`config.mk`:
```
export PLATFORM = asap7
export DESIGN_NAME = dest_pop_arbiter
export DESIGN_NICKNAME = d
export VERILOG_FILES = /design/src/rtl/dest_pop_pkg.sv /design/src/rtl/dest_out_queue.sv /design/src/rtl/dest_pop_arbiter.sv
export SDC_FILE = /design/constraint.sdc
export NUM_CORES = 1
export LEC_CHECK = 0
export BUFFER_PORTS_ARGS = -buffer_cell BUFx4_ASAP7_75t_R
export CAP_MARGIN = 10
export CORE_AREA = 1 1 8.2 8.4
export CORNER = BC
export CTS_BUF_LIST = BUFx8_ASAP7_75t_R
export CTS_CLUSTER_SIZE = 24
export DETAILED_ROUTE_END_ITERATION = 7
export DIE_AREA = 0 0 9.2 9.4
export MAX_ROUTING_LAYER = M5
export PLACE_DENSITY = 0.81
export SYNTH_ARGS = -nofsm -noshare
export SYNTH_HDL_FRONTEND = slang
export SYNTH_SLANG_ARGS = --single-unit
```
`constraint.sdc`:
```
# times in ps, capacitances in fF
create_clock -name clk -period 195 [get_ports clk]
set_input_delay 39 -clock clk [delete_from_list [all_inputs] [get_ports clk]]
set_output_delay 39 -clock clk [all_outputs]
set_load 2 [all_outputs]
```
`src/rtl/dest_pop_pkg.sv`:
```
// Shared definitions for the destination pop arbiter: FSM state encoding,
// destination tags and default widths.
package dest_pop_pkg;

  typedef enum logic [1:0] {
    IDLE  = 2'd0,
    RUN   = 2'd1,
    DRAIN = 2'd2
  } state_t;

  localparam logic DEST_D0 = 1'b0;
  localparam logic DEST_D1 = 1'b1;

  localparam int DEF_DATA_W = 6;
  localparam int DEF_CNT_W  = 8;

endpackage

```
`src/rtl/dest_out_queue.sv`:
```
// Two-entry {dest, data} FIFO feeding the merged output stream.
// The head entry is always visible; head_valid says whether it holds a word.
module dest_out_queue
  import dest_pop_pkg::*;
#(
  parameter int DATA_W = DEF_DATA_W
) (
  input  logic              clk,
  input  logic              reset,
  input  logic              enq,
  input  logic              enq_dest,
  input  logic [DATA_W-1:0] enq_data,
  input  logic              deq,
  output logic              head_valid,
  output logic              head_dest,
  output logic [DATA_W-1:0] head_data,
  output logic [1:0]        occupancy
);

  logic [DATA_W:0] mem_reg [2];
  logic            rd_ptr_reg;
  logic            wr_ptr_reg;
  logic [1:0]      count_reg;
  logic            do_enq;
  logic            do_deq;

  // Guard both ends so a stray request can never corrupt the occupancy.
  assign do_deq = deq && (count_reg != 2'd0);
  assign do_enq = enq && ((count_reg != 2'd2) || do_deq);

  // Storage entries are cleared on reset so data_out/dest_out start at zero.
  generate
    for (genvar gi = 0; gi < 2; gi++) begin : g_entry
      always_ff @(posedge clk) begin
        if (reset) begin
          mem_reg[gi] <= '0;
        end else if (do_enq && (wr_ptr_reg == 1'(gi))) begin
          mem_reg[gi] <= {enq_dest, enq_data};
        end
      end
    end
  endgenerate

  // Pointer and occupancy bookkeeping; simultaneous enq/deq keeps count.
  always_ff @(posedge clk) begin
    if (reset) begin
      rd_ptr_reg <= 1'b0;
      wr_ptr_reg <= 1'b0;
      count_reg  <= 2'd0;
    end else begin
      if (do_enq) wr_ptr_reg <= ~wr_ptr_reg;
      if (do_deq) rd_ptr_reg <= ~rd_ptr_reg;
      case ({do_enq, do_deq})
        2'b10:   count_reg <= count_reg + 2'd1;
        2'b01:   count_reg <= count_reg - 2'd1;
        default: count_reg <= count_reg;
      endcase
    end
  end

  assign head_valid             = (count_reg != 2'd0);
  assign {head_dest, head_data} = mem_reg[rd_ptr_reg];
  assign occupancy              = count_reg;

endmodule

```
`src/rtl/dest_pop_arbiter.sv`:
```
// Pops the two destination FIFOs of full_logic, merges the words into one
// valid/ready stream tagged with the source and counts delivered words.
// Build option: define DEST_POP_STRICT_PRIO_EN to replace round-robin with
// strict priority (D0 over D1).
module dest_pop_arbiter
  import dest_pop_pkg::*;
#(
  parameter int DATA_W = DEF_DATA_W,
  parameter int CNT_W  = DEF_CNT_W
) (
  input  logic              clk,
  input  logic              reset,
  input  logic              active_in,
  input  logic              empty_fifo_D0,
  input  logic              empty_fifo_D1,
  input  logic [DATA_W-1:0] data_out_D0,
  input  logic [DATA_W-1:0] data_out_D1,
  output logic              D0_pop,
  output logic              D1_pop,
  output logic [DATA_W-1:0] data_out,
  output logic              dest_out,
  output logic              valid_out,
  input  logic              ready_in,
  output logic [CNT_W-1:0]  cnt_D0,
  output logic [CNT_W-1:0]  cnt_D1,
  output logic              busy
);

  state_t           state_reg;
  logic             inflight_reg;
  logic             inflight_dest_reg;
  logic [CNT_W-1:0] cnt_d0_reg;
  logic [CNT_W-1:0] cnt_d1_reg;
  logic [1:0]       occupancy;
  logic             deq;
  logic [2:0]       load;
  logic             pop_ok;
  logic             sel_d1;
  logic             pop_any;

`ifndef DEST_POP_STRICT_PRIO_EN
  logic             rr_ptr_reg;   // destination that wins the next tie
`endif

  assign deq = valid_out && ready_in;

  // Pop decision: room must exist for the word counting what is already
  // queued, what is in flight and what leaves this cycle.
  always_comb begin
    load    = {1'b0, occupancy} + {2'b00, inflight_reg} - {2'b00, deq};
    pop_ok  = !reset && (state_reg == RUN) && (load < 3'd2);
`ifdef DEST_POP_STRICT_PRIO_EN
    sel_d1  = empty_fifo_D0;
`else
    sel_d1  = empty_fifo_D0 ? DEST_D1 : (empty_fifo_D1 ? DEST_D0 : rr_ptr_reg);
`endif
    pop_any = pop_ok && !(empty_fifo_D0 && empty_fifo_D1);
    D0_pop  = pop_any && (sel_d1 == DEST_D0);
    D1_pop  = pop_any && (sel_d1 == DEST_D1);
  end

`ifndef DEST_POP_STRICT_PRIO_EN
  // Round-robin pointer: after serving one side, prefer the other.
  always_ff @(posedge clk) begin
    if (reset) begin
      rr_ptr_reg <= DEST_D0;
    end else if (D0_pop) begin
      rr_ptr_reg <= DEST_D1;
    end else if (D1_pop) begin
      rr_ptr_reg <= DEST_D0;
    end
  end
`endif

  // Track the word whose FIFO data appears on the cycle after its pop.
  always_ff @(posedge clk) begin
    if (reset) begin
      inflight_reg      <= 1'b0;
      inflight_dest_reg <= DEST_D0;
    end else begin
      inflight_reg      <= pop_any;
      inflight_dest_reg <= D1_pop;
    end
  end

  dest_out_queue #(.DATA_W(DATA_W)) u_queue (
    .clk        (clk),
    .reset      (reset),
    .enq        (inflight_reg),
    .enq_dest   (inflight_dest_reg),
    .enq_data   (inflight_dest_reg ? data_out_D1 : data_out_D0),
    .deq        (deq),
    .head_valid (valid_out),
    .head_dest  (dest_out),
    .head_data  (data_out),
    .occupancy  (occupancy)
  );

  // Run/drain control: leave DRAIN only once nothing is queued or in flight.
  always_ff @(posedge clk) begin
    if (reset) begin
      state_reg <= IDLE;
    end else begin
      case (state_reg)
        IDLE:    if (active_in) state_reg <= RUN;
        RUN:     if (!active_in) state_reg <= DRAIN;
        DRAIN: begin
          if (active_in)
            state_reg <= RUN;
          else if (!inflight_reg && (occupancy == 2'd0))
            state_reg <= IDLE;
        end
        default: state_reg <= IDLE;
      endcase
    end
  end

  // Saturating delivered-word counters, one per source destination.
  always_ff @(posedge clk) begin
    if (reset) begin
      cnt_d0_reg <= '0;
      cnt_d1_reg <= '0;
    end else if (deq) begin
      if ((dest_out == DEST_D0) && (cnt_d0_reg != '1)) cnt_d0_reg <= cnt_d0_reg + 1'b1;
      if ((dest_out == DEST_D1) && (cnt_d1_reg != '1)) cnt_d1_reg <= cnt_d1_reg + 1'b1;
    end
  end

  assign cnt_D0 = cnt_d0_reg;
  assign cnt_D1 = cnt_d1_reg;
  assign busy   = (state_reg != IDLE);

endmodule

```
`asap7_excerpts/config.mk`:
```
# Excerpt of asap7/config.mk
# A value set with ?= is a default, which the design's own settings replace.
export DONT_USE_CELLS          = *x1p*_ASAP7* *xp*_ASAP7*
export DONT_USE_CELLS          += SDF* ICG*
export MIN_ROUTING_LAYER       ?= M2
export MIN_CLK_ROUTING_LAYER   ?= M4
export MAX_ROUTING_LAYER       ?= M7
```
`asap7_excerpts/tech.lef`:
```
# Excerpt of asap7/lef/asap7_tech_1x_201209.lef
LAYER M1
  TYPE ROUTING ;
  DIRECTION VERTICAL ;
  PITCH 0.036 ;
  WIDTH 0.018 ;
END M1
LAYER M2
  TYPE ROUTING ;
  DIRECTION HORIZONTAL ;
  WIDTH 0.018 ;
  PITCH 0.045 0.036 ;
END M2
LAYER M3
  TYPE ROUTING ;
  DIRECTION VERTICAL ;
  PITCH 0.036 ;
  WIDTH 0.018 ;
END M3
LAYER M4
  TYPE ROUTING ;
  DIRECTION HORIZONTAL ;
  PITCH 0.048 ;
  WIDTH 0.024 ;
END M4
LAYER M5
  TYPE ROUTING ;
  DIRECTION VERTICAL ;
  PITCH 0.048 ;
  WIDTH 0.024 ;
END M5
LAYER M6
  TYPE ROUTING ;
  DIRECTION HORIZONTAL ;
  PITCH 0.064 ;
  WIDTH 0.032 ;
END M6
LAYER M7
  TYPE ROUTING ;
  DIRECTION VERTICAL ;
  PITCH 0.064 ;
  WIDTH 0.032 ;
  TYPE ROUTING ;
  DIRECTION VERTICAL ;
END M7
# Excerpt of asap7/lef/asap7sc7p5t_28_R_1x_220121a.lef
SITE asap7sc7p5t
  CLASS CORE ;
  SIZE 0.054 BY 0.270 ;
END asap7sc7p5t
```
`asap7_excerpts/setRC.tcl`:
```
# Excerpt of asap7/setRC.tcl
# kohm/um and fF/um, for estimates until the routed wires are extracted.
set_layer_rc -layer M2 -resistance 4.62311E-02 -capacitance 1.84542E-01
set_layer_rc -layer M3 -resistance 3.63251E-02 -capacitance 1.53955E-01
set_layer_rc -layer M4 -resistance 2.03083E-02 -capacitance 1.89434E-01
set_layer_rc -layer M5 -resistance 1.93005E-02 -capacitance 1.71593E-01
set_layer_rc -layer M6 -resistance 1.18619E-02 -capacitance 1.76146E-01
set_layer_rc -layer M7 -resistance 1.25311E-02 -capacitance 1.47030E-01
set_wire_rc -signal -resistance 3.23151E-02 -capacitance 1.73323E-01
set_wire_rc -clock -resistance 5.13971E-02 -capacitance 1.44549E-01
```
`asap7_excerpts/cells.lib`:
```
/* Excerpt of the cell library that the flow read, with its values unchanged. It holds, for a
   selection of cell families, the type with the most instances after synthesis. Some cells of the
   worst setup path after synthesis are included. Some of that path's arcs have their delay table,
   with only the index points near the path's slews and loads. Where several tables fit an arc's
   edges, the slowest sets its delay; tables that set no delay on this path are left out. Further
   tables are examples, with their first few index points only. Units and nominal conditions, the
   same in each file, are given once. Everything else is left out. */
/* asap7/lib/NLDM/asap7sc7p5t_AO_RVT_FF_nldm_211120.lib.gz */
library (asap7sc7p5t_AO_RVT_FF_nldm_211120) {
  delay_model : table_lookup;
  capacitive_load_unit (1,ff);
  leakage_power_unit : "1pW";
  time_unit : "1ps";
  voltage_unit : "1V";
  input_threshold_pct_fall : 50;
  input_threshold_pct_rise : 50;
  nom_temperature : 0;
  nom_voltage : 0.77;
  output_threshold_pct_fall : 50;
  output_threshold_pct_rise : 50;
  slew_lower_threshold_pct_fall : 10;
  slew_lower_threshold_pct_rise : 10;
  slew_upper_threshold_pct_fall : 90;
  slew_upper_threshold_pct_rise : 90;
  operating_conditions (PVT_0P77V_0C) {
    process : 1;
    temperature : 0;
    voltage : 0.77;
  }
  lu_table_template (delay_template_7x7_x1) {
    variable_1 : input_net_transition;
    variable_2 : total_output_net_capacitance;
  }
  cell (AOI21x1_ASAP7_75t_R) {
    area : 0.11664;
    pin (Y) {
      direction : output;
      function : "(!A1 * !B) + (!A2 * !B)";
      timing () {
        related_pin : "B";
        timing_sense : negative_unate;
        timing_type : combinational;
        when : "(A1 * !A2)";
        cell_fall (delay_template_7x7_x1) {
          index_1 ("5, 10");
          index_2 ("0.72, 1.44, 2.88");
          values ( \
            "5.20291, 6.55455, 9.24786", \
            "6.48864, 8.12205, 10.7903" \
          );
        }
      }
    }
    pin (A1) {
      direction : input;
      capacitance : 1.23979;
      rise_capacitance : 1.22328;
      fall_capacitance : 1.23979;
    }
    pin (A2) {
      direction : input;
      capacitance : 1.08977;
      rise_capacitance : 1.08884;
      fall_capacitance : 1.08977;
    }
    pin (B) {
      direction : input;
      capacitance : 1.24162;
      rise_capacitance : 1.24162;
      fall_capacitance : 1.23913;
    }
  }
}
/* asap7/lib/NLDM/asap7sc7p5t_INVBUF_RVT_FF_nldm_220122.lib.gz */
library (asap7sc7p5t_INVBUF_RVT_FF_nldm_211120) {
  cell (INVx1_ASAP7_75t_R) {
    area : 0.04374;
    leakage_power () {
      value : 32.6162;
    }
    pin (Y) {
      direction : output;
      function : "!A";
    }
    pin (A) {
      direction : input;
      capacitance : 0.683716;
      rise_capacitance : 0.683678;
      fall_capacitance : 0.683716;
    }
  }
}
/* asap7/lib/NLDM/asap7sc7p5t_OA_RVT_FF_nldm_211120.lib.gz */
library (asap7sc7p5t_OA_RVT_FF_nldm_211120) {
  lu_table_template (delay_template_7x7_x1) {
    variable_1 : input_net_transition;
    variable_2 : total_output_net_capacitance;
  }
  cell (OA21x2_ASAP7_75t_R) {
    area : 0.10206;
    pin (Y) {
      direction : output;
      function : "(A1 * B) + (A2 * B)";
      timing () {
        related_pin : "A1";
        timing_sense : positive_unate;
        timing_type : combinational;
        cell_rise (delay_template_7x7_x1) {
          index_1 ("40, 80");
          index_2 ("1.44, 2.88");
          values ( \
            "24.225, 26.8158", \
            "29.7245, 32.3504" \
          );
        }
      }
    }
    pin (A1) {
      direction : input;
      capacitance : 0.618357;
      rise_capacitance : 0.61012;
      fall_capacitance : 0.618357;
    }
    pin (A2) {
      direction : input;
      capacitance : 0.64849;
      rise_capacitance : 0.64849;
      fall_capacitance : 0.648421;
    }
    pin (B) {
      direction : input;
      capacitance : 0.636321;
      rise_capacitance : 0.636321;
      fall_capacitance : 0.629252;
    }
  }
}
/* asap7/lib/NLDM/asap7sc7p5t_SIMPLE_RVT_FF_nldm_211120.lib.gz */
library (asap7sc7p5t_SIMPLE_RVT_FF_nldm_250407) {
  lu_table_template (delay_template_7x7) {
    variable_1 : input_net_transition;
    variable_2 : total_output_net_capacitance;
  }
  cell (AND2x2_ASAP7_75t_R) {
    area : 0.08748;
    cell_leakage_power : 91.3895;
    leakage_power () {
      value : 91.3895;
    }
    pin (Y) {
      direction : output;
      function : "(A * B)";
      timing () {
        related_pin : "A";
        timing_sense : positive_unate;
        timing_type : combinational;
        cell_rise (delay_template_7x7) {
          index_1 ("10, 20");
          index_2 ("1.44, 2.88, 5.76");
          values ( \
            "15.6383, 18.1461, 22.4705", \
            "17.3846, 19.9057, 24.2429" \
          );
        }
      }
    }
    pin (A) {
      direction : input;
      capacitance : 0.565527;
      rise_capacitance : 0.565527;
      fall_capacitance : 0.554236;
    }
    pin (B) {
      direction : input;
      capacitance : 0.577011;
      rise_capacitance : 0.576139;
      fall_capacitance : 0.577011;
    }
  }
  cell (NOR2x1_ASAP7_75t_R) {
    area : 0.08748;
    pin (Y) {
      direction : output;
      function : "(!A * !B)";
      timing () {
        related_pin : "B";
        timing_sense : negative_unate;
        timing_type : combinational;
        cell_rise (delay_template_7x7) {
          index_1 ("20, 40, 80");
          index_2 ("0.72, 1.44");
          values ( \
            "9.11875, 11.9025", \
            "11.4874, 15.1058", \
            "14.5919, 19.3293" \
          );
        }
      }
    }
    pin (A) {
      direction : input;
      capacitance : 1.08944;
      rise_capacitance : 1.05275;
      fall_capacitance : 1.08944;
    }
    pin (B) {
      direction : input;
      capacitance : 1.10419;
      rise_capacitance : 1.10419;
      fall_capacitance : 1.10223;
    }
  }
  cell (OR4x1_ASAP7_75t_R) {
    area : 0.10206;
    pin (Y) {
      direction : output;
      function : "(A) + (B) + (C) + (D)";
      timing () {
        related_pin : "D";
        timing_sense : positive_unate;
        timing_type : combinational;
        cell_fall (delay_template_7x7) {
          index_1 ("5, 10, 20");
          index_2 ("2.88, 5.76");
          values ( \
            "33.0621, 40.9857", \
            "33.85, 41.7729", \
            "35.3639, 43.2724" \
          );
        }
      }
    }
    pin (A) {
      direction : input;
      capacitance : 0.65693;
      rise_capacitance : 0.65693;
      fall_capacitance : 0.65538;
    }
    pin (B) {
      direction : input;
      capacitance : 0.613645;
      rise_capacitance : 0.602144;
      fall_capacitance : 0.613645;
    }
    pin (C) {
      direction : input;
      capacitance : 0.612334;
      rise_capacitance : 0.599666;
      fall_capacitance : 0.612334;
    }
    pin (D) {
      direction : input;
      capacitance : 0.630443;
      rise_capacitance : 0.61667;
      fall_capacitance : 0.630443;
    }
  }
}
/* asap7/lib/NLDM/asap7sc7p5t_SEQ_RVT_FF_nldm_220123.lib */
library (asap7sc7p5t_SEQ_RVT_FF_nldm_220123) {
  lu_table_template (delay_template_7x7) {
    variable_1 : input_net_transition;
    variable_2 : total_output_net_capacitance;
  }
  power_lut_template (passive_power_template_7x1) {
    variable_1 : input_transition_time;
  }
  cell (DFFHQNx1_ASAP7_75t_R) {
    area : 0.2916;
    leakage_power () {
      value : 150.698;
    }
    pin (QN) {
      direction : output;
      function : "IQN";
      timing () {
        related_pin : "CLK";
        timing_sense : non_unate;
        timing_type : rising_edge;
        cell_rise (delay_template_7x7) {
          index_1 ("5, 10");
          index_2 ("5.76, 11.52");
          values ( \
            "51.6495, 67.6078", \
            "53.2093, 69.1807" \
          );
        }
      }
    }
    pin (CLK) {
      direction : input;
      capacitance : 0.52201;
      rise_capacitance : 0.517449;
      fall_capacitance : 0.52201;
      internal_power () {
        when : "(!D * !QN)";
        fall_power (passive_power_template_7x1) {
          index_1 ("5, 10");
          values ( \
            "0.729938, 0.724046" \
          );
        }
      }
    }
    pin (D) {
      direction : input;
      capacitance : 0.62135;
      rise_capacitance : 0.62135;
      fall_capacitance : 0.619256;
    }
    ff (IQN,IQNN) {
      clocked_on : "CLK";
      next_state : "!D";
    }
  }
}
```
## Cells and area after synthesis, for the excerpt's cell types

Cells by type:

| library cell | count | area of all instances (sq um) |
|---|---|---|
| DFFHQNx1 | 40 | 11.664 |
| INVx1 | 32 | 1.400 |
| AND2x2 | 16 | 1.400 |
| OA21x2 | 11 | 1.123 |
| AOI21x1 | 10 | 1.166 |
| OR4x1 | 8 | 0.816 |
| NOR2x1 | 6 | 0.525 |
| types not in the excerpt (23) | 92 | 10.148 |
| total | 215 | 28.241 |

## Slew, load and delay along the worst setup path after synthesis

No wires, ideal clock.

- Path kind: register to output
- Launch clock arrival: 0.0 ps

Arcs:

| library cell | arc | edges | input transition (ps) | load capacitance (fF) | cell delay (ps) |
|---|---|---|---|---|---|
| DFFHQNx1 | CLK->QN | rise->rise | 0.0 | 5.80 | 50.2 |
| OA21x2 | A1->Y | rise->rise | 42.2 | 1.24 | 24.2 |
| AOI21x1 | B->Y | rise->fall | 9.0 | 1.23 | 7.4 |
| OR4x1 | D->Y | fall->fall | 14.6 | 5.52 | 41.8 |
| NOR2x1 | B->Y | fall->rise | 33.3 | 1.19 | 12.9 |
| AND2x2 | A->Y | rise->rise | 16.6 | 2.00 | 17.8 |

- Arrival time: 154.2 ps
- Data required time: 156.0 ps
- Path slack: 1.8 ps

==> results by group <==
Clock tree
  – Worst skew pair latency: ~38 ps
  – CTS tree: done
  – Clock-pin slew on the worst setup and hold paths: approximately 14 ps
  – Hold-fix buffers at CTS: 0
  – CTS max path bufs: 2
  – Clock sink total: 40
  – CTS root buffer: BUFx8
  – CTS Buf Count: 5
  – H-tree levels: 2

GRT
  – First-pass GRT wire length: roughly 830 um
  – Largest net degree at the start of global routing: 17
  – Global route total overflow: 0
  – Vias in the first global route: ~2000
  – Total GRT Usage: 0.0949

Outcome
  – Failing checks: setup timing
  – Status: finished with violations

Timing
  – Fin. Hold Viols: 0
  – Slew at the pin with the worst max-slew slack: between 90 and 100 ps
  – Setup Viol. Count Final: 2
  – PnR worst setup slack: -23.9 ps
  – RSZ-0062 raised after global routing: true
  – Period Utilization, post-route: 1.12
  – Setup_tns: -46.4 ps
  – Max transition margin: 0.698
  – Clk_skew: roughly 2.7 ps
  – Fmax achieved: 4570 MHz
  – Pins Over Slew Limit: 0
  – Period minus WS final: between 200 and 250 ps

Die
  – Initial Util: 0.543
  – Ports: 45
  – Core area: roughly 52 sq um
  – Die Width: 9.20 um
  – Die area: a little under 90 sq um
  – Die height: ~9.4 um
  – Num rows: 27

Setup path
  – CP arrival: 180 ps
  – Slowest cell on crit path: DFFHQNx1
  – Crit Path Max Fanout: 3
  – Crit-path cells: OA21x2 -> AOI21x1 -> OR4x1 -> BUFx3 -> NOR3x1 -> BUFx4f
  – Worst setup EP type: output pin
  – WP data required: around 160 ps
  – Crit path kind: register to output pin
  – CP max stage delay: between 40 and 50 ps
  – Worst Setup Start Kind: register

Logic synthesis
  – Synth top area cells: DFFHQNx1, OAI22x1, AND2x2
  – Synth Warn #: 1
  – Cell count after synthesis: approximately 220
  – Syn nets: 233
  – Cell taking the most area after synthesis: DFFHQNx1
  – Sequential area share after synthesis: 0.413
  – Largest family of logic cells by synthesized area: simple AND/OR/NAND/NOR gates
  – Complex-gate fraction of the synthesized area: 0.222
  – Area share of the largest cell type after synthesis: 0.413
  – Synth Register Bits: 40
  – Mean Syn Cell Area: 0.131 sq um
  – Unique masters post-synth: 30
  – Post-synthesis simple-gate area fraction: 0.252
  – XOR/XNOR share of the synthesized area: 0.0289
  – Post-Syn Area: between 20 and 30 sq um
  – Area share of fa/ha/maj cells after synthesis: 0

Power
  – Register share of total power: 0.498
  – Leakage: 0.0243 uW
  – Pwr dens: roughly 18000 nW/um^2
  – Tot Pwr: roughly 650 uW
  – Internal power: about 480 uW
  – Logic pwr share: 0.116
  – VDD IR-drop max: 4.42 mV
  – Switching pwr: 162 uW
  – Switching portion of total power: 0.251
  – Clock share of power: 0.387

Finish
  – N_diodes: 0
  – Post-layout util: 0.701
  – Share of cells above drive strength 1: 0.431
  – Most common cell after layout, fill and taps aside: BUFx4
  – Most frequent cells in the layout: BUFx4, DFFHQNx1, INVx1
  – Fin nets: roughly 290
  – Max FFs per register: 14
  – Area Overhead vs Synth: 28.9%
  – Post-route cell area: 36.4 sq um

Routing
  – DR WL/cell: roughly 1.5 um
  – Drt first-iter violations: 30
  – DR DRC count: 0
  – Routed Antenna Nets: 0
  – Vias per Instance: just over 6
  – DR pass1 iterations: 2
  – Vias after detailed routing: around 2000
  – Wl on M2: about 190 um
  – Detailed Route WL: 484 um
  – M3 wire length: between 200 and 250 um
  – Top layer in use: M5
  – M4 WL: approximately 27 um

Placement
  – DP Area: roughly 35 sq um
  – Pre-CTS setup slack: -0.146 ps
  – RePlAce Congestion: between 0.5 and 0.6
  – # port buffers: 44
  – Dpl hpwl: 355 um

Flow run
  – Max_cap viols: 0

Min path
  – Tightest Hold Check Type: input port to register
layout make-up:
type,instances,area (sq um)
Sequential cell,40,11.7
Tap cell,54,1.57
Timing Repair Buffer,60,6.17
Clock buffer,5,0.875
Inverter,34,1.62
Multi-Input combinational cell,132,14.2
Clock inverter,3,0.277
Fill cell,314,15.6
cells in the mapped netlist:
| master | count |
|---|---|
| AND2x2 | 16 |
| AND2x4 | 1 |
| AND3x1 | 5 |
| AND3x2 | 2 |
| AND4x1 | 1 |
| AO21x1 | 5 |
| AO21x2 | 1 |
| AOI21x1 | 10 |
| BUFx2 | 7 |
| BUFx3 | 1 |
| BUFx6f | 1 |
| DFFHQNx1 | 40 |
| INVx1 | 32 |
| INVx5 | 1 |
| INVx6 | 1 |
| NAND2x1 | 14 |
| NAND2x2 | 2 |
| NOR2x1 | 6 |
| NOR3x1 | 2 |
| OA211x2 | 8 |
| OA21x2 | 11 |
| OAI21x1 | 4 |
| OAI22x1 | 14 |
| OR2x2 | 1 |
| OR3x1 | 10 |
| OR4x1 | 8 |
| OR4x2 | 1 |
| OR5x1 | 5 |
| XNOR2x1 | 1 |
| XNOR2x2 | 4 |
kinds of logic after synthesis:
kind of cell    count (synthesis)
flops                          40
xor+xnor                        5
simple gates                   74
compound gates                 53
buf+inv                        43
repair_timing:
item / CTS / global route
setup endpoints to repair: 9 / 9
setup buffers: 2 / 1
pin swaps: 2 / 0
resized for setup: 4 / 2
layer usage:
layer,vias up,global-route usage
M1,844,-
M2,1061,0.155
M3,97,0.146
M4,35,0.0200
M5,0,0.0348
M6,0,-
M7,-,-
stage by stage:
stage	hold WS (ps)	cells
floorplan	34.0	215
global placement	34.9	317
detailed placement	35.2	317
CTS	19.8	327
global route	19.8	328
finish	19.6	328
path summary, 6_finish.rpt:
path | startpoint | end | slack (ps) | depth (start not counted)
worst max-delay path | u_queue.occupancy[0]$_SDFFE_PP0P_ | D1_pop | -24 | 6
worst min-delay path | active_in | state_reg[1]$_SDFFE_PP0P_ | 20 | 3
worst max register to register | register | cnt_D0[7]$_SDFFE_PP0P_ | 5 | 8
worst min register to register | u_queue.mem_reg[0][3]$_SDFFCE_PN0P_ | u_queue.mem_reg[0][3]$_SDFFCE_PN0P_ | 35 | 1
power by group through the flow:
stage	clock network [uW]	registers [uW]	logic [uW]
after global placement	0	331	72.4
final	250	321	74.7
after floorplan	0	330	47.3
after detailed placement	0	332	72.9
after CTS	251	321	74.5
after global routing	261	321	78.0
worst max-delay path: cells and delay by family (launching register included):
| family | cells | cell delay, ps |
|---|---|---|
| and+or+nand+nor | 2 | 41 |
| buffers and inverters | 2 | 31 |
| AOI/OAI and AO/OA | 2 | 27 |
| DFF | 1 | 43 |
No activity file was read; power rests on OpenSTA's default activity.
